The PDK used here is IHP SG13G2 with a modified .lib file: the timing, capacitance and power values were changed, while the .lef, .gds and wire RC files are unchanged. All results below are for the modified .lib, and differ from what the original PDK gives.

File: src/rtl/store_buffer.sv
`default_nettype none
// ============================================================================
//  Module   : store_buffer
//  Purpose  : Word-granular store FIFO between the CPU store path and the
//             data memory. Drains one entry per cycle and forwards buffered
//             data to loads that hit a pending store (youngest match wins).
//  Revision : 1.0  initial release
// ============================================================================
module store_buffer #(
  parameter int DEPTH = 4,
  parameter int AW    = 32,
  parameter int DW    = 32
) (
  input  logic                       clk,
  input  logic                       reset,
  input  logic                       st_valid,
  output logic                       st_ready,
  input  logic [31:0]                st_pc,
  input  logic [AW-1:0]              st_addr,
  input  logic [DW-1:0]              st_data,
  input  logic                       drain_en,
  output logic                       dm_we,
  output logic [31:0]                dm_pc,
  output logic [AW-1:0]              dm_addr,
  output logic [DW-1:0]              dm_data,
  input  logic [AW-1:0]              ld_addr,
  output logic                       ld_hit,
  output logic [DW-1:0]              ld_data,
  output logic [$clog2(DEPTH+1)-1:0] count,
  output logic                       empty,
  output logic                       full
);

  localparam int PW = $clog2(DEPTH);
  localparam int CW = $clog2(DEPTH+1);

  // Entry storage; payloads need no reset because the valid bits gate them.
  logic [31:0]      entry_pc   [DEPTH];
  logic [AW-1:0]    entry_addr [DEPTH];
  logic [DW-1:0]    entry_data [DEPTH];
  logic [DEPTH-1:0] entry_valid;

  logic [PW-1:0] wr_ptr;
  logic [PW-1:0] rd_ptr;
  logic          push;
  logic          pop;
  logic [PW-1:0] slot;

  assign empty    = (count == '0);
  assign full     = (count == CW'(DEPTH));
  assign st_ready = !full;
  assign push     = st_valid && st_ready;
  // Suppress the write strobe while reset is asserted so that stores being
  // discarded by a mid-operation reset never reach the memory.
  assign pop      = !empty && drain_en && reset;
  assign dm_we    = pop;

  // Head entry presentation; zero when nothing is buffered.
  always_comb begin
    dm_pc   = '0;
    dm_addr = '0;
    dm_data = '0;
    if (!empty) begin
      dm_pc   = entry_pc[rd_ptr];
      dm_addr = entry_addr[rd_ptr];
      dm_data = entry_data[rd_ptr];
    end
  end

  // Pointer, occupancy and valid-bit bookkeeping.
  always_ff @(posedge clk) begin
    if (!reset) begin
      wr_ptr      <= '0;
      rd_ptr      <= '0;
      count       <= '0;
      entry_valid <= '0;
    end else begin
      if (pop) begin
        rd_ptr              <= rd_ptr + PW'(1);
        entry_valid[rd_ptr] <= 1'b0;
      end
      if (push) begin
        wr_ptr              <= wr_ptr + PW'(1);
        entry_valid[wr_ptr] <= 1'b1;
      end
      case ({push, pop})
        2'b10:   count <= count + CW'(1);
        2'b01:   count <= count - CW'(1);
        default: count <= count;
      endcase
    end
  end

  // Payload write on an accepted store.
  always_ff @(posedge clk) begin
    if (push) begin
      entry_pc[wr_ptr]   <= st_pc;
      entry_addr[wr_ptr] <= st_addr;
      entry_data[wr_ptr] <= st_data;
    end
  end

  // Load forwarding: walk entries oldest to youngest so the youngest
  // matching word overrides older ones. Byte offset is ignored.
  always_comb begin
    ld_hit  = 1'b0;
    ld_data = '0;
    slot    = '0;
    for (int i = 0; i < DEPTH; i++) begin
      slot = rd_ptr + PW'(i);
      if (entry_valid[slot] && (ld_addr[AW-1:2] == entry_addr[slot][AW-1:2])) begin
        ld_hit  = 1'b1;
        ld_data = entry_data[slot];
      end
    end
  end

endmodule
`default_nettype wire

File: config.mk
export PLATFORM = ihp-sg13g2
export DESIGN_NAME = store_buffer
export DESIGN_NICKNAME = d
export VERILOG_FILES = /design/src/rtl/store_buffer.sv
export SDC_FILE = /design/constraint.sdc
export NUM_CORES = 1
export LEC_CHECK = 0
export BUFFER_PORTS_ARGS = -buffer_cell sg13g2_buf_4
export CORE_MARGIN = 24
export CORE_UTILIZATION = 38
export CTS_CLUSTER_SIZE = 4
export DETAILED_ROUTE_END_ITERATION = 12
export HOLD_SLACK_MARGIN = 0.03
export LIB_FILES = /design/modified/sg13g2_stdcell_typ_1p20V_25C.lib
export PLACE_DENSITY_LB_ADDON = 0.15
export SYNTH_ARGS = -nofsm -noshare
export SYNTH_HDL_FRONTEND = slang
export SYNTH_SLANG_ARGS = --single-unit
File: constraint.sdc
create_clock -name clk -period 1.45 [get_ports clk]
set_input_delay 0.145 -clock clk [delete_from_list [all_inputs] [get_ports clk]]
set_output_delay 0.145 -clock clk [all_outputs]
set_load 0.005 [all_outputs]
File: ihp-sg13g2_excerpts/config.mk
# From ihp-sg13g2/config.mk (excerpt)
# The design's config.mk overrides what is set with ?=.
export DONT_USE_CELLS += \
sg13g2_lgcp_1 \
sg13g2_sighold \
sg13g2_slgcp_1 \
sg13g2_dfrbp_2
export IO_PLACER_V ?= Metal2
export IO_PLACER_H ?= Metal3
export CORE_MARGIN ?= 17.5
export PLACE_DENSITY ?= 0.65
export MIN_ROUTING_LAYER    ?= Metal2
export MAX_ROUTING_LAYER    ?= Metal5
File: ihp-sg13g2_excerpts/tech.lef
# From ihp-sg13g2/lef/sg13g2_tech.lef (excerpt)
LAYER Metal1
  TYPE ROUTING ;
  DIRECTION HORIZONTAL ;
  PITCH 0.42 ;
  WIDTH 0.16 ;
END Metal1
LAYER Metal2
  TYPE ROUTING ;
  DIRECTION VERTICAL ;
  PITCH 0.48 ;
  WIDTH 0.20 ;
END Metal2
LAYER Metal3
  TYPE ROUTING ;
  DIRECTION HORIZONTAL ;
  PITCH 0.42 ;
  WIDTH 0.20 ;
END Metal3
LAYER Metal4
  TYPE ROUTING ;
  DIRECTION VERTICAL ;
  PITCH 0.48 ;
  WIDTH 0.20 ;
END Metal4
LAYER Metal5
  TYPE ROUTING ;
  DIRECTION HORIZONTAL ;
  PITCH 0.42 ;
  WIDTH 0.20 ;
END Metal5
# From ihp-sg13g2/lef/sg13g2_stdcell.lef (excerpt)
SITE CoreSite
  CLASS CORE ;
  SIZE 0.48 BY 3.78 ;
END CoreSite
File: ihp-sg13g2_excerpts/setRC.tcl
# From ihp-sg13g2/setRC.tcl (excerpt)
# Resistance in kohm and capacitance in pF, per um of wire. Final timing uses extracted values instead.
set_layer_rc -layer Metal2 -resistance 2.53519E-03 -capacitance 1.69121E-04
set_layer_rc -layer Metal3 -resistance 1.54329E-03 -capacitance 1.82832E-04
set_layer_rc -layer Metal4 -resistance 6.31424E-04 -capacitance 1.66454E-04
set_layer_rc -layer Metal5 -resistance 6.84051E-04 -capacitance 8.57431E-05
set_wire_rc -signal -resistance 2.07259E-03 -capacitance 1.73072E-04
set_wire_rc -clock -resistance 2.48603E-03 -capacitance 1.44812E-04
File: ihp-sg13g2_excerpts/modified/cells.lib
/* Modified .lib (not the original IHP SG13G2 values) */
/* Excerpt of the modified library that the flow read. It holds, for a selection of cell families,
   the type with the most total area after synthesis of the first run. Some cells of the worst setup
   path after synthesis of the first run are included. Some of that path's arcs have their delay
   table, with only the index points near the path's slews and loads. Of an arc's conditions, only
   those that set its delay on the path are kept. The other tables are samples, cut to their first
   index points. Other cells, attributes and tables are omitted. */
/* /design/modified/sg13g2_stdcell_typ_1p20V_25C.lib (modified) */
library (sg13g2_stdcell_typ_1p20V_25C) {
  delay_model : table_lookup;
  capacitive_load_unit (1,pf);
  leakage_power_unit : "1pW";
  time_unit : "1ns";
  voltage_unit : "1V";
  nom_voltage : 1.2;
  power_lut_template (POWER_7x7ds1) {
    variable_1 : input_transition_time;
    variable_2 : total_output_net_capacitance;
  }
  lu_table_template (TIMING_DELAY_7x7ds1) {
    variable_1 : input_net_transition;
    variable_2 : total_output_net_capacitance;
  }
  power_lut_template (passive_POWER_7x1ds1) {
    variable_1 : input_transition_time;
  }
  cell (sg13g2_a21oi_1) {
    area : 9.072;
    cell_leakage_power : 59.528;
    pin (Y) {
      direction : "output";
      function : "!((A1*A2)+B1)";
    }
    pin (A1) {
      direction : "input";
      capacitance : 0.00328517;
    }
    pin (A2) {
      direction : "input";
      capacitance : 0.00332394;
    }
    pin (B1) {
      direction : "input";
      capacitance : 0.00313734;
    }
  }
  cell (sg13g2_a221oi_1) {
    area : 14.5152;
    pin (Y) {
      direction : "output";
      function : "!((A1*A2)+(B1*B2)+C1)";
      timing () {
        related_pin : "C1";
        timing_sense : negative_unate;
        timing_type : combinational;
        when : "(!A1 * !A2 * B1 * !B2)";
        cell_rise (TIMING_DELAY_7x7ds1) {
          index_1 ("0.0186, 0.0966");
          index_2 ("0.001, 0.0234, 0.039");
          values ( \
            "0.0450182, 0.168635, 0.252856", \
            "0.0660327, 0.192533, 0.277123" \
          );
        }
      }
    }
    pin (A1) {
      direction : "input";
      capacitance : 0.00323354;
    }
    pin (A2) {
      direction : "input";
      capacitance : 0.00327269;
    }
    pin (B1) {
      direction : "input";
      capacitance : 0.00318774;
    }
    pin (B2) {
      direction : "input";
      capacitance : 0.00329244;
    }
    pin (C1) {
      direction : "input";
      capacitance : 0.00311293;
    }
  }
  cell (sg13g2_and3_1) {
    area : 12.7008;
    cell_leakage_power : 71.8644;
    pin (X) {
      direction : "output";
      function : "(A*B*C)";
      timing () {
        related_pin : "A";
        timing_sense : positive_unate;
        timing_type : combinational;
        cell_fall (TIMING_DELAY_7x7ds1) {
          index_1 ("0.0186, 0.0966, 0.174");
          index_2 ("0.001, 0.0234");
          values ( \
            "0.0361987, 0.070416", \
            "0.0570278, 0.0921282", \
            "0.0703812, 0.10648" \
          );
        }
      }
    }
    pin (A) {
      direction : "input";
      capacitance : 0.00316965;
    }
    pin (B) {
      direction : "input";
      capacitance : 0.00314301;
    }
    pin (C) {
      direction : "input";
      capacitance : 0.0031531;
    }
  }
  cell (sg13g2_buf_1) {
    area : 7.2576;
    cell_leakage_power : 54.0553;
    pin (X) {
      direction : "output";
      function : "A";
    }
    pin (A) {
      direction : "input";
      capacitance : 0.00208232;
    }
  }
  cell (sg13g2_buf_16) {
    area : 45.36;
    pin (X) {
      direction : "output";
      function : "A";
      timing () {
        related_pin : "A";
        timing_sense : positive_unate;
        timing_type : combinational;
        cell_rise (TIMING_DELAY_7x7ds1) {
          index_1 ("0.0186, 0.0966, 0.174");
          index_2 ("0.001, 0.3744");
          values ( \
            "0.0419772, 0.0974565", \
            "0.0702075, 0.126582", \
            "0.0885195, 0.146406" \
          );
        }
      }
    }
    pin (A) {
      direction : "input";
      capacitance : 0.0156859;
    }
  }
  cell (sg13g2_dfrbpq_1) {
    area : 48.9888;
    cell_leakage_power : 413.518;
    pin (Q) {
      direction : "output";
      function : "IQ";
      timing () {
        related_pin : "CLK";
        timing_sense : non_unate;
        timing_type : rising_edge;
        cell_rise (TIMING_DELAY_7x7ds1) {
          index_1 ("0.0186, 0.0966, 0.174");
          index_2 ("0.001, 0.0234");
          values ( \
            "0.128176, 0.181676", \
            "0.158984, 0.212956", \
            "0.180033, 0.233905" \
          );
        }
      }
    }
    pin (CLK) {
      direction : "input";
      capacitance : 0.00285277;
      internal_power () {
        rise_power (passive_POWER_7x1ds1) {
          index_1 ("0.0186, 0.0966, 0.174");
          values ( \
            "0.0117096, 0.0113001, 0.0113281" \
          );
        }
      }
    }
    pin (D) {
      direction : "input";
      capacitance : 0.00146221;
    }
    pin (RESET_B) {
      direction : "input";
      capacitance : 0.00523926;
    }
    ff (IQ,IQN) {
      clear : "RESET_B'";
      clocked_on : "CLK";
      next_state : "D";
    }
  }
  cell (sg13g2_inv_1) {
    area : 5.4432;
    cell_leakage_power : 55.4428;
    pin (Y) {
      direction : "output";
      function : "!(A)";
      timing () {
        related_pin : "A";
        timing_sense : negative_unate;
        timing_type : combinational;
        cell_rise (TIMING_DELAY_7x7ds1) {
          index_1 ("0.0186, 0.0966, 0.174");
          index_2 ("0.001, 0.0234");
          values ( \
            "0.0148066, 0.0611258", \
            "0.02868, 0.0917129", \
            "0.0356107, 0.115942" \
          );
        }
      }
    }
    pin (A) {
      direction : "input";
      capacitance : 0.00358431;
    }
  }
  cell (sg13g2_mux2_1) {
    area : 18.144;
    cell_leakage_power : 125.633;
    pin (X) {
      direction : "output";
      function : "(!S*A0)+(S*A1)";
      internal_power () {
        related_pin : "S";
        rise_power (POWER_7x7ds1) {
          index_1 ("0.0186, 0.0966, 0.174");
          index_2 ("0.001, 0.0234, 0.039");
          values ( \
            "0.00599067, 0.00624186, 0.00626001", \
            "0.00593038, 0.00616884, 0.00620739", \
            "0.00590979, 0.00610152, 0.00614218" \
          );
        }
      }
    }
    pin (A0) {
      direction : "input";
      capacitance : 0.00269713;
    }
    pin (A1) {
      direction : "input";
      capacitance : 0.00279807;
    }
    pin (S) {
      direction : "input";
      capacitance : 0.0048988;
    }
  }
  cell (sg13g2_mux4_1) {
    area : 38.1024;
    pin (X) {
      direction : "output";
      function : "(A0*(!S0*!S1))+(A1*(S0*!S1))+(A2*(!S0*S1))+(A3*(S0*S1))";
      timing () {
        related_pin : "S1";
        timing_sense : negative_unate;
        timing_type : combinational;
        when : "(A0 * !A2 * !S0)";
        cell_fall (TIMING_DELAY_7x7ds1) {
          index_1 ("0.0186, 0.0966, 0.174");
          index_2 ("0.001, 0.0234");
          values ( \
            "0.0634663, 0.110758", \
            "0.0836384, 0.130188", \
            "0.0964497, 0.142725" \
          );
        }
      }
    }
    pin (A0) {
      direction : "input";
      capacitance : 0.00269893;
    }
    pin (A1) {
      direction : "input";
      capacitance : 0.00267695;
    }
    pin (A2) {
      direction : "input";
      capacitance : 0.00269762;
    }
    pin (A3) {
      direction : "input";
      capacitance : 0.00275753;
    }
    pin (S0) {
      direction : "input";
      capacitance : 0.00800132;
    }
    pin (S1) {
      direction : "input";
      capacitance : 0.00486751;
    }
  }
  cell (sg13g2_nand4_1) {
    area : 10.8864;
    cell_leakage_power : 65.016;
    pin (Y) {
      direction : "output";
      function : "!(A*B*C*D)";
      timing () {
        related_pin : "D";
        timing_sense : negative_unate;
        timing_type : combinational;
        cell_fall (TIMING_DELAY_7x7ds1) {
          index_1 ("0.0186, 0.0966, 0.174");
          index_2 ("0.001, 0.0234");
          values ( \
            "0.0879337, 0.276543", \
            "0.115322, 0.307384", \
            "0.13409, 0.332242" \
          );
        }
      }
    }
    pin (A) {
      direction : "input";
      capacitance : 0.00272748;
    }
    pin (B) {
      direction : "input";
      capacitance : 0.00285982;
    }
    pin (C) {
      direction : "input";
      capacitance : 0.00287762;
    }
    pin (D) {
      direction : "input";
      capacitance : 0.00284937;
    }
  }
  cell (sg13g2_nor2_1) {
    area : 7.2576;
    cell_leakage_power : 59.7049;
    pin (Y) {
      direction : "output";
      function : "!(A+B)";
    }
    pin (A) {
      direction : "input";
      capacitance : 0.00364882;
    }
    pin (B) {
      direction : "input";
      capacitance : 0.00350287;
    }
  }
  cell (sg13g2_nor2b_2) {
    area : 12.7008;
    pin (Y) {
      direction : "output";
      function : "!(A+!B_N)";
      timing () {
        related_pin : "A";
        timing_sense : negative_unate;
        timing_type : combinational;
        cell_fall (TIMING_DELAY_7x7ds1) {
          index_1 ("0.0186, 0.0966");
          index_2 ("0.001, 0.0468");
          values ( \
            "0.0128334, 0.0487756", \
            "0.0251491, 0.0783437" \
          );
        }
      }
    }
    pin (A) {
      direction : "input";
      capacitance : 0.00680598;
    }
    pin (B_N) {
      direction : "input";
      capacitance : 0.00321656;
    }
  }
  cell (sg13g2_o21ai_1) {
    area : 9.072;
    cell_leakage_power : 100.046;
    pin (Y) {
      direction : "output";
      function : "!((A1+A2)*B1)";
      timing () {
        related_pin : "A1";
        timing_sense : negative_unate;
        timing_type : combinational;
        cell_rise (TIMING_DELAY_7x7ds1) {
          index_1 ("0.0186, 0.0966, 0.174");
          index_2 ("0.001, 0.0234, 0.039");
          values ( \
            "0.0681783, 0.2281, 0.337604", \
            "0.0972553, 0.261153, 0.370945", \
            "0.116162, 0.28944, 0.399635" \
          );
        }
      }
    }
    pin (A1) {
      direction : "input";
      capacitance : 0.00394471;
    }
    pin (A2) {
      direction : "input";
      capacitance : 0.0039085;
    }
    pin (B1) {
      direction : "input";
      capacitance : 0.00375527;
    }
  }
  cell (sg13g2_or2_1) {
    area : 9.072;
    cell_leakage_power : 71.2349;
    pin (X) {
      direction : "output";
      function : "(A+B)";
      timing () {
        related_pin : "A";
        timing_sense : positive_unate;
        timing_type : combinational;
        cell_rise (TIMING_DELAY_7x7ds1) {
          index_1 ("0.0186, 0.0966");
          index_2 ("0.001, 0.0234");
          values ( \
            "0.0383294, 0.0831919", \
            "0.0636007, 0.108819" \
          );
        }
      }
    }
    pin (A) {
      direction : "input";
      capacitance : 0.00313531;
    }
    pin (B) {
      direction : "input";
      capacitance : 0.00291734;
    }
  }
  cell (sg13g2_tiehi) {
    area : 7.2576;
    cell_leakage_power : 29.033;
    pin (L_HI) {
      direction : "output";
      function : "1";
    }
  }
  cell (sg13g2_xnor2_1) {
    area : 14.5152;
    cell_leakage_power : 151.918;
    pin (Y) {
      direction : "output";
      function : "!(A^B)";
      internal_power () {
        related_pin : "B";
        rise_power (POWER_7x7ds1) {
          index_1 ("0.0186, 0.0966, 0.174");
          index_2 ("0.001, 0.0234, 0.039");
          values ( \
            "0.00779557, 0.00776317, 0.00758631", \
            "0.00746512, 0.00761962, 0.00758207", \
            "0.00747059, 0.00763328, 0.00757939" \
          );
        }
      }
    }
    pin (A) {
      direction : "input";
      capacitance : 0.00567801;
    }
    pin (B) {
      direction : "input";
      capacitance : 0.00513919;
    }
  }
  cell (sg13g2_xor2_1) {
    area : 14.5152;
    pin (X) {
      direction : "output";
      function : "(A^B)";
      timing () {
        related_pin : "B";
        timing_sense : positive_unate;
        timing_type : combinational;
        when : "!A";
        cell_fall (TIMING_DELAY_7x7ds1) {
          index_1 ("0.0186, 0.0966, 0.174");
          index_2 ("0.001, 0.0234, 0.039");
          values ( \
            "0.0696295, 0.122013, 0.152278", \
            "0.0964731, 0.150099, 0.180622", \
            "0.114752, 0.169728, 0.200617" \
          );
        }
      }
    }
    pin (A) {
      direction : "input";
      capacitance : 0.00580272;
    }
    pin (B) {
      direction : "input";
      capacitance : 0.00518697;
    }
  }
}
Results with the modified .lib:
# Use of the excerpt's cells after synthesis of the first run
[synth_cell_usage] lib_cell="dfrbpq_1" count=397 total_area_um2=19448.6
[synth_cell_usage] lib_cell="mux2_1" count=562 total_area_um2=10196.9
[synth_cell_usage] lib_cell="mux4_1" count=167 total_area_um2=6363.1
[synth_cell_usage] lib_cell="xnor2_1" count=96 total_area_um2=1393.5
[synth_cell_usage] lib_cell="nor2_1" count=171 total_area_um2=1241.0
[synth_cell_usage] lib_cell="buf_1" count=156 total_area_um2=1132.2
[synth_cell_usage] lib_cell="buf_16" count=17 total_area_um2=771.1
[synth_cell_usage] lib_cell="a21oi_1" count=61 total_area_um2=553.4
[synth_cell_usage] lib_cell="and3_1" count=31 total_area_um2=393.7
[synth_cell_usage] lib_cell="nor2b_2" count=31 total_area_um2=393.7
[synth_cell_usage] lib_cell="nand4_1" count=26 total_area_um2=283.0
[synth_cell_usage] lib_cell="o21ai_1" count=27 total_area_um2=244.9
[synth_cell_usage] lib_cell="inv_1" count=30 total_area_um2=163.3
[synth_cell_usage] lib_cell="xor2_1" count=10 total_area_um2=145.2
[synth_cell_usage] lib_cell="a221oi_1" count=9 total_area_um2=130.6
[synth_cell_usage] lib_cell="or2_1" count=7 total_area_um2=63.5
[synth_cell_usage] lib_cell="tiehi" count=1 total_area_um2=7.3
[synth_cell_usage] lib_cell="types not in the excerpt (20)" count=373 total_area_um2=4234.2
[synth_cell_usage] lib_cell="total" count=2172 total_area_um2=47159.3

# Cell delays on the worst setup path before layout of the first run
# OpenSTA, ideal clock, no wires.
[synth_path_start] path_kind="reg2out" launch_clk_at_ns=0.0000
[synth_arcs] lib_cell="dfrbpq_1" arc="CLK -> Q" edges="rise -> rise" input_slew_ns=0.0000 output_load_pF=0.0160 arc_delay_ns=0.1565
[synth_arcs] lib_cell="buf_16" arc="A -> X" edges="rise -> rise" input_slew_ns=0.0611 output_load_pF=0.0640 arc_delay_ns=0.0668
[synth_arcs] lib_cell="buf_16" arc="A -> X" edges="rise -> rise" input_slew_ns=0.0236 output_load_pF=0.1054 arc_delay_ns=0.0593
[synth_arcs] lib_cell="buf_16" arc="A -> X" edges="rise -> rise" input_slew_ns=0.0300 output_load_pF=0.0656 arc_delay_ns=0.0557
[synth_arcs] lib_cell="mux4_1" arc="S1 -> X" edges="rise -> fall" input_slew_ns=0.0230 output_load_pF=0.0051 arc_delay_ns=0.0733
[synth_arcs] lib_cell="xor2_1" arc="B -> X" edges="fall -> fall" input_slew_ns=0.0265 output_load_pF=0.0070 arc_delay_ns=0.0864
[synth_arcs] lib_cell="nor4_2" arc="A -> Y" edges="fall -> rise" input_slew_ns=0.0566 output_load_pF=0.0030 arc_delay_ns=0.0867
[synth_arcs] lib_cell="nand4_1" arc="D -> Y" edges="rise -> fall" input_slew_ns=0.0580 output_load_pF=0.0030 arc_delay_ns=0.1190
[synth_arcs] lib_cell="a221oi_1" arc="C1 -> Y" edges="fall -> rise" input_slew_ns=0.0809 output_load_pF=0.0030 arc_delay_ns=0.0729
[synth_arcs] lib_cell="nand4_1" arc="D -> Y" edges="rise -> fall" input_slew_ns=0.0796 output_load_pF=0.0033 arc_delay_ns=0.1287
[synth_arcs] lib_cell="buf_4" arc="A -> X" edges="fall -> fall" input_slew_ns=0.0865 output_load_pF=0.1069 arc_delay_ns=0.1258
[synth_arcs] lib_cell="buf_16" arc="A -> X" edges="fall -> fall" input_slew_ns=0.0706 output_load_pF=0.0394 arc_delay_ns=0.0710
[synth_arcs] lib_cell="and3_1" arc="A -> X" edges="fall -> fall" input_slew_ns=0.0188 output_load_pF=0.0069 arc_delay_ns=0.0453
[synth_arcs] lib_cell="nor3_2" arc="B -> Y" edges="fall -> rise" input_slew_ns=0.0204 output_load_pF=0.0070 arc_delay_ns=0.0589
[synth_arcs] lib_cell="nor2b_2" arc="A -> Y" edges="rise -> fall" input_slew_ns=0.0521 output_load_pF=0.0050 arc_delay_ns=0.0219
[synth_capture] t_arrival_ns=1.2281 t_required_ns=1.3050 slack_ns=0.0769

Results with the modified .lib:
==> results of run 1 <==
## per-layer routing
metal	vias up	wire length [µm]	GRT usage [%]
Metal5	-	9	0
Metal4	4	2500	0.300
Metal3	273	53100	15.8
Metal2	9107	59200	21.6
Metal1	10284	-	-
## worst paths after layout
kind                         from                end  slack (ns)  cells after the start
hold reg to reg   entry_pc[1][14]    entry_pc[1][14]        0.23                      1
setup / recovery        flip-flop        ld_data[22]       -0.63                     17
hold / removal              reset          wr_ptr[0]        0.10                      3
setup reg to reg         count[0]  entry_data[0][15]        0.23                      9
## power by group
group | total, µW | internal, µW | switching (µW)
Combinational | 9560 | 4960 | 4610
Sequential | 22000 | 20300 | 1640
Clock | 15800 | 11200 | 4560
## through the flow
stage          instances  cell area (µm²)  setup WS (ns)  total power [µW]  util [%]
6_report            3370            64200         -0.631             47300      52.4
5_1_grt             3370            64200         -0.837             49200      52.4
4_1_cts             3369            64100         -0.701             47500      52.4
3_5_place_dp        3128            56100         -0.520             31400      45.8
3_3_place_gp        3128            56100         -0.510             31200      45.8
2_1_floorplan       2568            50000         0.0769             27300         -
## cells by family (layout without fill, tap and decap cells)
group / Yosys count / after routing / share of synthesized area (%)
mux: 730 / 730 / 35.2
xor+xnor: 106 / 106 / 3.26
simple gates: 530 / 530 / 11.1
other cells: 1 / 397 / 0.0154
flops: 397 / 397 / 41.2
buf+inv: 295 / 1097 / 6.86
compound gates: 113 / 113 / 2.34
## state kept, by name, summed over array words and instances (netlist names), named ones only
name         flops
entry_valid      4
entry_data     128
rd_ptr           2
wr_ptr           2
entry_addr     128
count            3
entry_pc       128
## tightest hold or removal path: stages
cell and delay [ns]:
buf_4 0.05, inv_1 0.08, nor2_1 0.04
## final cells by class
class	count	share of cell area, %
clock buffers	130	9.14
clock inverters	1	0.0113
inverters	31	0.280
multi-input cells	1479	38.2
flip-flops and latches	397	30.3
tie cells	397	4.49
repair buffers	935	17.5
## repair_timing
| item | 4_1_cts | 5_1_grt |
|---|---|---|
| hold buffers | 96 | 0 |
| hold endpoints to repair | 384 | 0 |
| setup endpoints to repair | 99 | 71 |
| setup buffers | 14 | 1 |
| pin swaps | 31 | 5 |
| resized for setup | 64 | 12 |
## layout by cell type (no fill, tap or decap), types with 96 or more instances in the layout
master / count
nor2b_1: 102
dlygate4sd3_1: 96
xnor2_1: 96
buf_4: 296
tiehi: 397
mux2_1: 562
buf_16: 132
nor2_1: 170
dfrbpq_1: 394
mux4_1: 167
buf_1: 379
==> impl_results.md, run 1 <==
* Drt first pass iters at 5
* Final min period at 2.08 ns
* Register area at 0.0195 mm²
* Static Leak at 2.18 µW
* Crit-path cells: buf_8 -> mux4_1 -> xnor2_1 -> buf_2 -> nand4_1 -> buf_2 -> nor4_2 -> nand4_1 -> buf_2 -> nor3_2 -> buf_8 -> buf_16 -> buf_2 -> and3_1 -> nor3_2 -> nor2b_2 -> buf_8
* Most frequent cell after synthesis: mux2_1
* GRT Total Usage at 9.30%
* Most frequent cell on the critical path: buf_2
* I/O Pins at 268
* Crit-path max FO at 8
* Row count at 92
* HP Class: in2reg
* Largest net degree at the start of global routing at 17
* Post-route ant nets at 0
* Violated checks: max-fanout violations, negative setup slack
* Crit path DAT at 1.94 ns
* CP max stage cell: nand4_1
* Fillers at 6582
* Die Area at 0.160 mm²
* Cell Area, Synth at 0.0472 mm²
* Cts bufs inserted at 117
* Starting density of the core at 38.5%
* Peak supply drop at 20.0 mV
* Final Cycle Share at 144%
* Routed vias/inst at 5.84
* Max-fanout violation count at 1
* YS warnings at 1
* Skew final at 0.00955 ns
* Avg Cell Area, Syn at 21.7 µm²
* Max Fclk at 481 MHz
* Layout cell share with drive strength beyond 1 at 20.7%
* Critical path class: reg2out
* Worst setup SP type: flip-flop
* Worst setup EP type: primary output
* Clock latency on the worst-skew pair at 0.25 ns
* Well tap count at 0
* Final Max Tran Viols at 0
* Max-cap violations at 0
* Synth top area share at 41.2%
* Routed wire length at 115000 µm
* Final setup vio count at 33
* PwrDens at 738 mW/mm²
* Yosys cell types at 37
* Core area at 0.122 mm²
* Initial antenna violation count at 0
* CTS sink count at 397
* Slew of the pin with the lowest slew margin at 0.287 ns
* Via count at 19668
* Final hold vios at 0
* Clk slew on worst S/H paths at 0.02 ns
* Worst hold slack at 0.105 ns
* Primary FF master, synth: dfrbpq_1
* Top area cells in the synthesized netlist: dfrbpq_1, mux2_1, mux4_1
* Hpwl dp at 92100 µm
* Critical path buffers and inverters at 8
* Post-route DRC at 0
* Area leader, netlist: dfrbpq_1
* Outcome: finished, violations left
* PnR worst setup slack at -0.631 ns
* CP top delay family: simple AND/OR/NAND/NOR gates
* #FFs+latches synth at 397
* RSZ-0062 raised after global routing: true
* Crit path largest cell delay at 0.20 ns
* Register area share after synthesis at 41.2%
* Synth cell count leaders: mux2_1, dfrbpq_1, nor2_1
* H-tree depth at 4
* Global-route wire length before repair at 170000 µm
* CTS Buffer Depth at 3
* Slew Limit Headroom at 88.6%
* Multi-input gate area at 0.0245 mm²
* Gr ovfl total at 0
* Ant. Diodes at 0
* RePlAce Congestion at 0.565
* Die X at 400 µm
* Buffers on Ports at 265
* Die height at 400 µm
* WL/cell at 34.1 µm
* Number of nets in the layout at 3490
* Setup TNS at -20.05 ns
* Post-synthesis cell count at 2172
* Initial DRC Count at 902
* CP Data Required Time at 1.31 ns
* CTS tree: built
* Area delta synth->final at 36.0%
* Vias in the first global route at 21892
* Root Driver: buf_16
(Power assumes the default switching activity.)
==> inputs of run 2 (changes only) <==
--- a/config.mk
+++ b/config.mk
@@ -13,6 +13,7 @@
 export HOLD_SLACK_MARGIN = 0.03
 export LIB_FILES = /design/modified/sg13g2_stdcell_typ_1p20V_25C.lib
 export PLACE_DENSITY_LB_ADDON = 0.15
+export REMOVE_ABC_BUFFERS = 1
 export SYNTH_ARGS = -nofsm -noshare
 export SYNTH_HDL_FRONTEND = slang
 export SYNTH_SLANG_ARGS = --single-unit
Results with the modified .lib:
==> run 2 against run 1 <==
The run still ends with max-fanout violations, negative setup slack unresolved; utilization rose by 1.2 points; clock power about the same; global-route usage rose by 0.12 points; wire length up 1.8%; largest cell class unchanged; highest routed layer unchanged.
==> impl_results.md, run 2 (same netlist as run 1, synthesis figures left out) <==
* Max-fanout violation count at 1 (unchanged)
* Commonest cells after routing, fill and taps aside: mux2_1, buf_1, tiehi
* WL/cell at 33.8 µm (-0.94%)
* Static Leak at 2.15 µW (-1.3%)
* I/O Pins at 268 (unchanged)
* Leading cell type in the layout, fill and taps excluded: mux2_1
* Top flop regs: entry_addr: 128 flops, entry_data: 128 flops, entry_pc: 128 flops
* Worst hold slack at 0.109 ns (+0.00453 ns)
* Skew final at 0.00963 ns (+0.0000783 ns)
* Root Driver: buf_16
* RSZ-0062 raised after global routing: true
* Slew of the pin with the lowest slew margin at 0.329 ns (+0.0426 ns)
* Worst setup EP type: primary output
* Core area at 0.122 mm² (unchanged)
* GRT Total Usage at 9.42% (+0.12 points)
* Crit-path max FO at 7 (-1)
* Well tap count at 0 (unchanged)
* Die height at 400 µm (unchanged)
* Initial DRC Count at 991 (+9.9%)
* Final Cycle Share at 141% (-2.5 points)
* Fillers at 6474 (-1.6%)
* Layout cell share with drive strength beyond 1 at 22.1% (+1.4 points)
* Crit path DAT at 1.90 ns (-0.04 ns)
* Final min period at 2.05 ns (-0.0358 ns)
* Number of nets in the layout at 3585 (+2.7%)
* Cell Int Power at 36700 µW (+0.63%)
* Largest net degree at the start of global routing at 17 (unchanged)
* Vias in the first global route at 22217 (+1.5%)
* H-tree depth at 4 (unchanged)
* Global-route wire length before repair at 173000 µm (+1.4%)
* Post-route ant nets at 0 (unchanged)
* Reg2reg start: count[0]
* Reg2Reg Capture Point: entry_pc[2][19]
* Final hold vios at 0 (unchanged)
* PwrDens at 725 mW/mm² (-1.7%)
* Multi-input gate area at 0.0247 mm² (+0.56%)
* Max-cap violations at 0 (unchanged)
* Area delta synth->final at 39.3%
* Hpwl dp at 92700 µm (+0.65%)
* Reg2reg path depth at 8 (-1)
* Clk slew on worst S/H paths at 0.02 ns (about the same)
* Gr ovfl total at 0 (unchanged)
* Net Sw Power at 10900 µW (+0.70%)
* Starting density of the core at 38.5% (unchanged)
* Outcome: finished, violations left
* Buffers on Ports at 265 (unchanged)
* Routed wire length at 117000 µm (+1.8%)
* HP Class: in2reg
* Reg2reg setup slack at 0.18 ns (-0.05 ns)
* PnR worst setup slack at -0.595 ns (+0.0358 ns)
* Initial antenna violation count at 0 (unchanged)
* Cts bufs inserted at 117 (unchanged)
* Comb power frac at 20.6% (+0.4 points)
* Worst setup SP type: flip-flop
* Peak supply drop at 16.9 mV (-15%)
* Clock latency on the worst-skew pair at 0.24 ns (about the same)
* Setup TNS at -19.06 ns (+0.991 ns)
* Register area at 0.0195 mm² (unchanged)
* Sequential power share at 46.2% (-0.2 points)
* Final setup vio count at 33 (unchanged)
* RePlAce Congestion at 0.534 (-5.4%)
* Clock Power Share at 33.2% (-0.2 points)
* Sw frac at 22.9% (about the same)
* Routed vias/inst at 5.81 (-0.53%)
* Final Max Tran Viols at 0 (unchanged)
* CTS tree: built
* CTS sink count at 397 (unchanged)
* Ant. Diodes at 0 (unchanged)
* Min-delay src: reset
* Die X at 400 µm (unchanged)
* Critical path class: reg2out
* Violated checks: max-fanout violations, negative setup slack
* Slew Limit Headroom at 86.9% (-1.7 points)
* Die Area at 0.160 mm² (unchanged)
* CTS Buffer Depth at 3 (unchanged)
* Drt first pass iters at 5 (unchanged)
* Hold path endpoint: wr_ptr[0]
* Via count at 20116 (+2.3%)
* Max Fclk at 489 MHz (+1.7%)
* Hold path depth at 3 (unchanged)
* Post-route DRC at 0 (unchanged)
* CP Data Required Time at 1.31 ns (about the same)
* Row count at 92 (unchanged)
-- run 2: layer usage --
metal / share of wire (%) / track usage (%) / wire [µm] / vias up
Metal1: - / - / - / 10491
Metal2: 53 / 22.4 / 61900 / 9323
Metal3: 46 / 15.9 / 53300 / 298
Metal4: 1.4 / 0.0522 / 1680 / 4
Metal5: 0.0043 / 0 / 5 / -
-- run 2: how the worst max path moves through the flow --
| stage | start | endpoint | slack (ns) | cells after the start |
|---|---|---|---|---|
| 6_report | rd_ptr[0] | ld_data[14] | -0.60 | 17 |
| 5_1_grt | flip-flop | ld_data[9] | -0.80 | 16 |
| 4_1_cts | flip-flop | ld_data[14] | -0.62 | 17 |
| 3_5_place_dp | rd_ptr[0] | ld_data[6] | -0.59 | 18 |
| 3_3_place_gp | flip-flop | ld_data[14] | -0.52 | 17 |
| 2_1_floorplan | rd_ptr[0] | ld_data[0] | -6.47 | 9 |
-- run 2: layout make-up --
class | instances | share of cell area, %
Inverter | 31 | 0.268
Sequential cell | 397 | 29.6
Clock inverter | 1 | 0.0111
Timing Repair Buffer | 1030 | 19.2
Clock buffer | 130 | 8.93
Tie cell | 397 | 4.39
Multi-Input combinational cell | 1479 | 37.5
-- run 2: critical path, cell delays in order, from the launching register on --
cell,delay [ns]
dfrbpq_2,0.15
buf_8,0.06
buf_1,0.07
buf_8,0.06
mux2_1,0.10
xnor2_1,0.12
buf_4,0.08
nor2_1,0.05
nand4_1,0.19
a221oi_1,0.16
nand4_1,0.15
buf_4,0.12
buf_4,0.08
buf_8,0.06
nor3_2,0.07
nor3_2,0.03
nor2b_2,0.05
buf_8,0.06
-- run 2: repair_timing --
| action | in CTS | in global routing |
|---|---|---|
| hold endpoints to repair | 385 | 0 |
| gates resized for setup | 118 | 43 |
| pin swaps | 47 | 24 |
| hold buffers | 97 | 0 |
| endpoints found under the setup margin | 85 | 98 |
| setup buffers | 17 | 23 |
-- run 2: stage by stage --
| stage | util (%) | worst slack [ns] | area (µm²) | total power, µW | instances |
|---|---|---|---|---|---|
| 3_3_place_gp | 46.3 | -0.521 | 56700 | 31200 | 3197 |
| 5_1_grt | 53.7 | -0.797 | 65700 | 49500 | 3465 |
| 2_1_floorplan | - | -6.47 | 47000 | 27700 | 2304 |
| 3_5_place_dp | 46.3 | -0.594 | 56700 | 31500 | 3199 |
| 6_report | 53.7 | -0.595 | 65700 | 47600 | 3465 |
| 4_1_cts | 53.2 | -0.623 | 65200 | 47800 | 3443 |
-- run 2: power groups by stage --
stage	Combinational, µW	Clock (µW)	Sequential [µW]
detailed placement	9380	0	22100
CTS	9770	16000	22000
floorplan	5910	0	21800
finish	9790	15800	22000
global route	10700	16500	22300
global placement	9300	0	21900
==> inputs of run 3 (changes only) <==
==> constraint.sdc (replaced) <==
create_clock -name clk -period 1.7 [get_ports clk]
set_input_delay 0.17 -clock clk [delete_from_list [all_inputs] [get_ports clk]]
set_output_delay 0.17 -clock clk [all_outputs]
set_load 0.005 [all_outputs]
Results with the modified .lib:
==> run 3 against run 2 <==
The run still ends with max-fanout violations, negative setup slack unresolved; via count decreased by 4.3%; critical endpoint is now ld_data[26]; first-iteration DRC count down 19%; combinational power down 22%; clock power down 15%; critical path type unchanged; largest power group unchanged; highest routed layer unchanged.
==> impl_results.md, run 3 (same netlist as run 1, synthesis figures left out) <==
* Setup WS pre-CTS at -0.327 ns (+0.267 ns)
* Global-route wire length before repair at 167000 µm (-3.1%)
* CP top delay family: buffers and inverters
* Leading cell type in the layout, fill and taps excluded: mux2_1
* Skew final at 0.0477 ns (+0.0381 ns)
* Violated checks: max-fanout violations, negative setup slack
* Worst setup EP type: primary output
* Commonest cells after routing, fill and taps aside: mux2_1, tiehi, dfrbpq_1
* Well tap count at 0 (unchanged)
* Ant. Diodes at 0 (unchanged)
* Slew Limit Headroom at 88.9% (+2.0 points)
* Gr ovfl total at 0 (unchanged)
* I/O Pins at 268 (unchanged)
* Buffers on Ports at 265 (unchanged)
* Crit-path cells: buf_8 -> buf_16 -> buf_16 -> buf_16 -> buf_1 -> mux2_1 -> buf_1 -> o21ai_1 -> nor2_1 -> a22oi_1 -> nor4_1 -> buf_2 -> nand4_1 -> buf_4 -> buf_8 -> buf_2 -> and3_1 -> nor3_2 -> nor2b_2 -> buf_8
* Hpwl dp at 90100 µm (-2.8%)
* RePlAce Congestion at 0.536 (+0.34%)
* Die Area at 0.160 mm² (unchanged)
* Layout cell share with drive strength beyond 1 at 21.5% (-0.64 points)
* CTS tree: built
* Static Leak at 2.20 µW (+2.3%)
* Top flop regs: entry_addr: 128 flops, entry_data: 128 flops, entry_pc: 128 flops
* Vias in the first global route at 21344 (-3.9%)
* Drt first pass iters at 4 (-1)
* Largest net degree at the start of global routing at 17 (unchanged)
* Clk slew on worst S/H paths at 0.01 ns (about the same)
* PwrDens at 630 mW/mm² (-13%)
* WL/cell at 34.9 µm (+3.4%)
* Max-cap violations at 0 (unchanged)
* Crit path largest cell delay at 0.17 ns (-0.02 ns)
* CP max stage cell: nor4_1
* Clock latency on the worst-skew pair at 0.28 ns (+0.04 ns)
* Final Max Tran Viols at 0 (unchanged)
* CP Data Required Time at 1.53 ns (+0.22 ns)
* Row count at 92 (unchanged)
* Max Fclk at 478 MHz
* Via count at 19251 (-4.3%)
* Max-fanout violation count at 1 (unchanged)
* Post-route insts no fill at 3247 (-6.3%)
* Area delta synth->final at 34.8%
* Routed wire length at 113000 µm (-3.1%)
* Final setup vio count at 33 (unchanged)
* Initial antenna violation count at 1 (+1)
* Fin util at 52.0% (-1.7 points)
* CTS sink count at 397 (unchanged)
* Final min period at 2.09 ns
* Starting density of the core at 38.5% (unchanged)
* Initial DRC Count at 805 (-19%)
* RSZ-0062 raised after global routing: true
* Crit path DAT at 1.92 ns (+0.02 ns)
* HP Class: in2reg
* Final hold vios at 0 (unchanged)
* CTS Buffer Depth at 3 (unchanged)
* Post-route DRC at 0 (unchanged)
* Worst setup SP type: flip-flop
* Peak supply drop at 12.7 mV (-25%)
* Placed Instances at 3003 (-6.1%)
* Cts bufs inserted at 117 (unchanged)
* Critical path class: reg2out
* Final Cycle Share at 123%
* Routed vias/inst at 5.93 (+2.1%)
* H-tree depth at 4 (unchanged)
* Number of nets in the layout at 3367 (-6.1%)
* Post-route ant nets at 0 (unchanged)
* Outcome: finished, violations left
* Slew of the pin with the lowest slew margin at 0.279 ns (-0.0500 ns)
* GRT Total Usage at 9.13% (-0.29 points)
* Critical path buffers and inverters at 11 (+3)
* Root Driver: buf_16
* Die height at 400 µm (unchanged)
* Die X at 400 µm (unchanged)
* Crit-path max FO at 7 (unchanged)
* Core area at 0.122 mm² (unchanged)
* PnR worst setup slack at -0.392 ns (+0.203 ns)
## run 3: changes by cell type in the layout (fill, tap and decap cells not counted), moves of 2 or more
cell	change
buf_16	-4
nor2_1	+2
nor4_2	-3
a21oi_2	+11
a21oi_1	-11
dlygate4sd3_1	+2
nor3_2	-4
nor4_1	+3
nor3_1	+4
buf_2	-48
buf_1	-150
nor2_2	-2
buf_8	-18
## run 3: path summary, 6_finish.rpt
path | from | cells after the start | slack, ns | endpoint
worst min-delay path | st_valid | 4 | 0.19 | wr_ptr[0]
worst max register to register | count[0] | 8 | 0.37 | entry_data[1][8]
worst max-delay path | rd_ptr[0] | 20 | -0.39 | ld_data[26]
worst min register to register | entry_pc[2][4] | 1 | 0.23 | entry_pc[2][4]
## run 3: through the flow
stage	instance area, µm²	power, µW	hold slack [ns]	TNS (ns)
after floorplan	47000	23600	0.218	-875.07
after global placement	55000	26200	0.223	-9.03
after detailed placement	55000	26400	0.224	-9.49
after CTS	63000	40200	0.0301	-15.44
after global routing	63600	41600	0.0775	-20.27
final	63600	40100	0.189	-12.32
## run 3: final cells by class
cell class                 count  area (µm²)
clock buffer                 130        5870
sequential                   397       19500
tie                          397        2880
fill                        6554       58800
inverter                      31         181
clock inverter                 1        7.26
multi-input combinational   1479       24600
timing repair buffer         812       10500
## run 3: what timing repair did
action	CTS	global route
resized for setup	87	48
setup endpoints to repair	69	73
hold buffers	88	11
setup buffers	8	6
pin swaps	20	22
hold endpoints to repair	322	37
## run 3: per-layer routing
| layer | vias to the layer above | share of wire (%) | wire length (µm) | global-route usage, % |
|---|---|---|---|---|
| Metal5 | - | 0.064 | 72 | 0 |
| Metal4 | 7 | 1.4 | 1610 | 0.0758 |
| Metal3 | 217 | 47 | 52900 | 15.6 |
| Metal2 | 8965 | 52 | 58800 | 21.4 |
| Metal1 | 10062 | - | - | - |
## run 3: power by group
part           internal (µW)  switching [µW]  total (µW)
Combinational           4050            3640        7680
Sequential             17300            1570       18900
Clock                   9570            3890       13500
Total                  31000            9090       40100
## run 3: worst min-delay path, delay by kind of cell
family | cells | cell delay [ns]
AND/OR/NAND/NOR | 2 | 0.10
XOR/XNOR | 1 | 0.08
buffers and inverters | 1 | 0.05
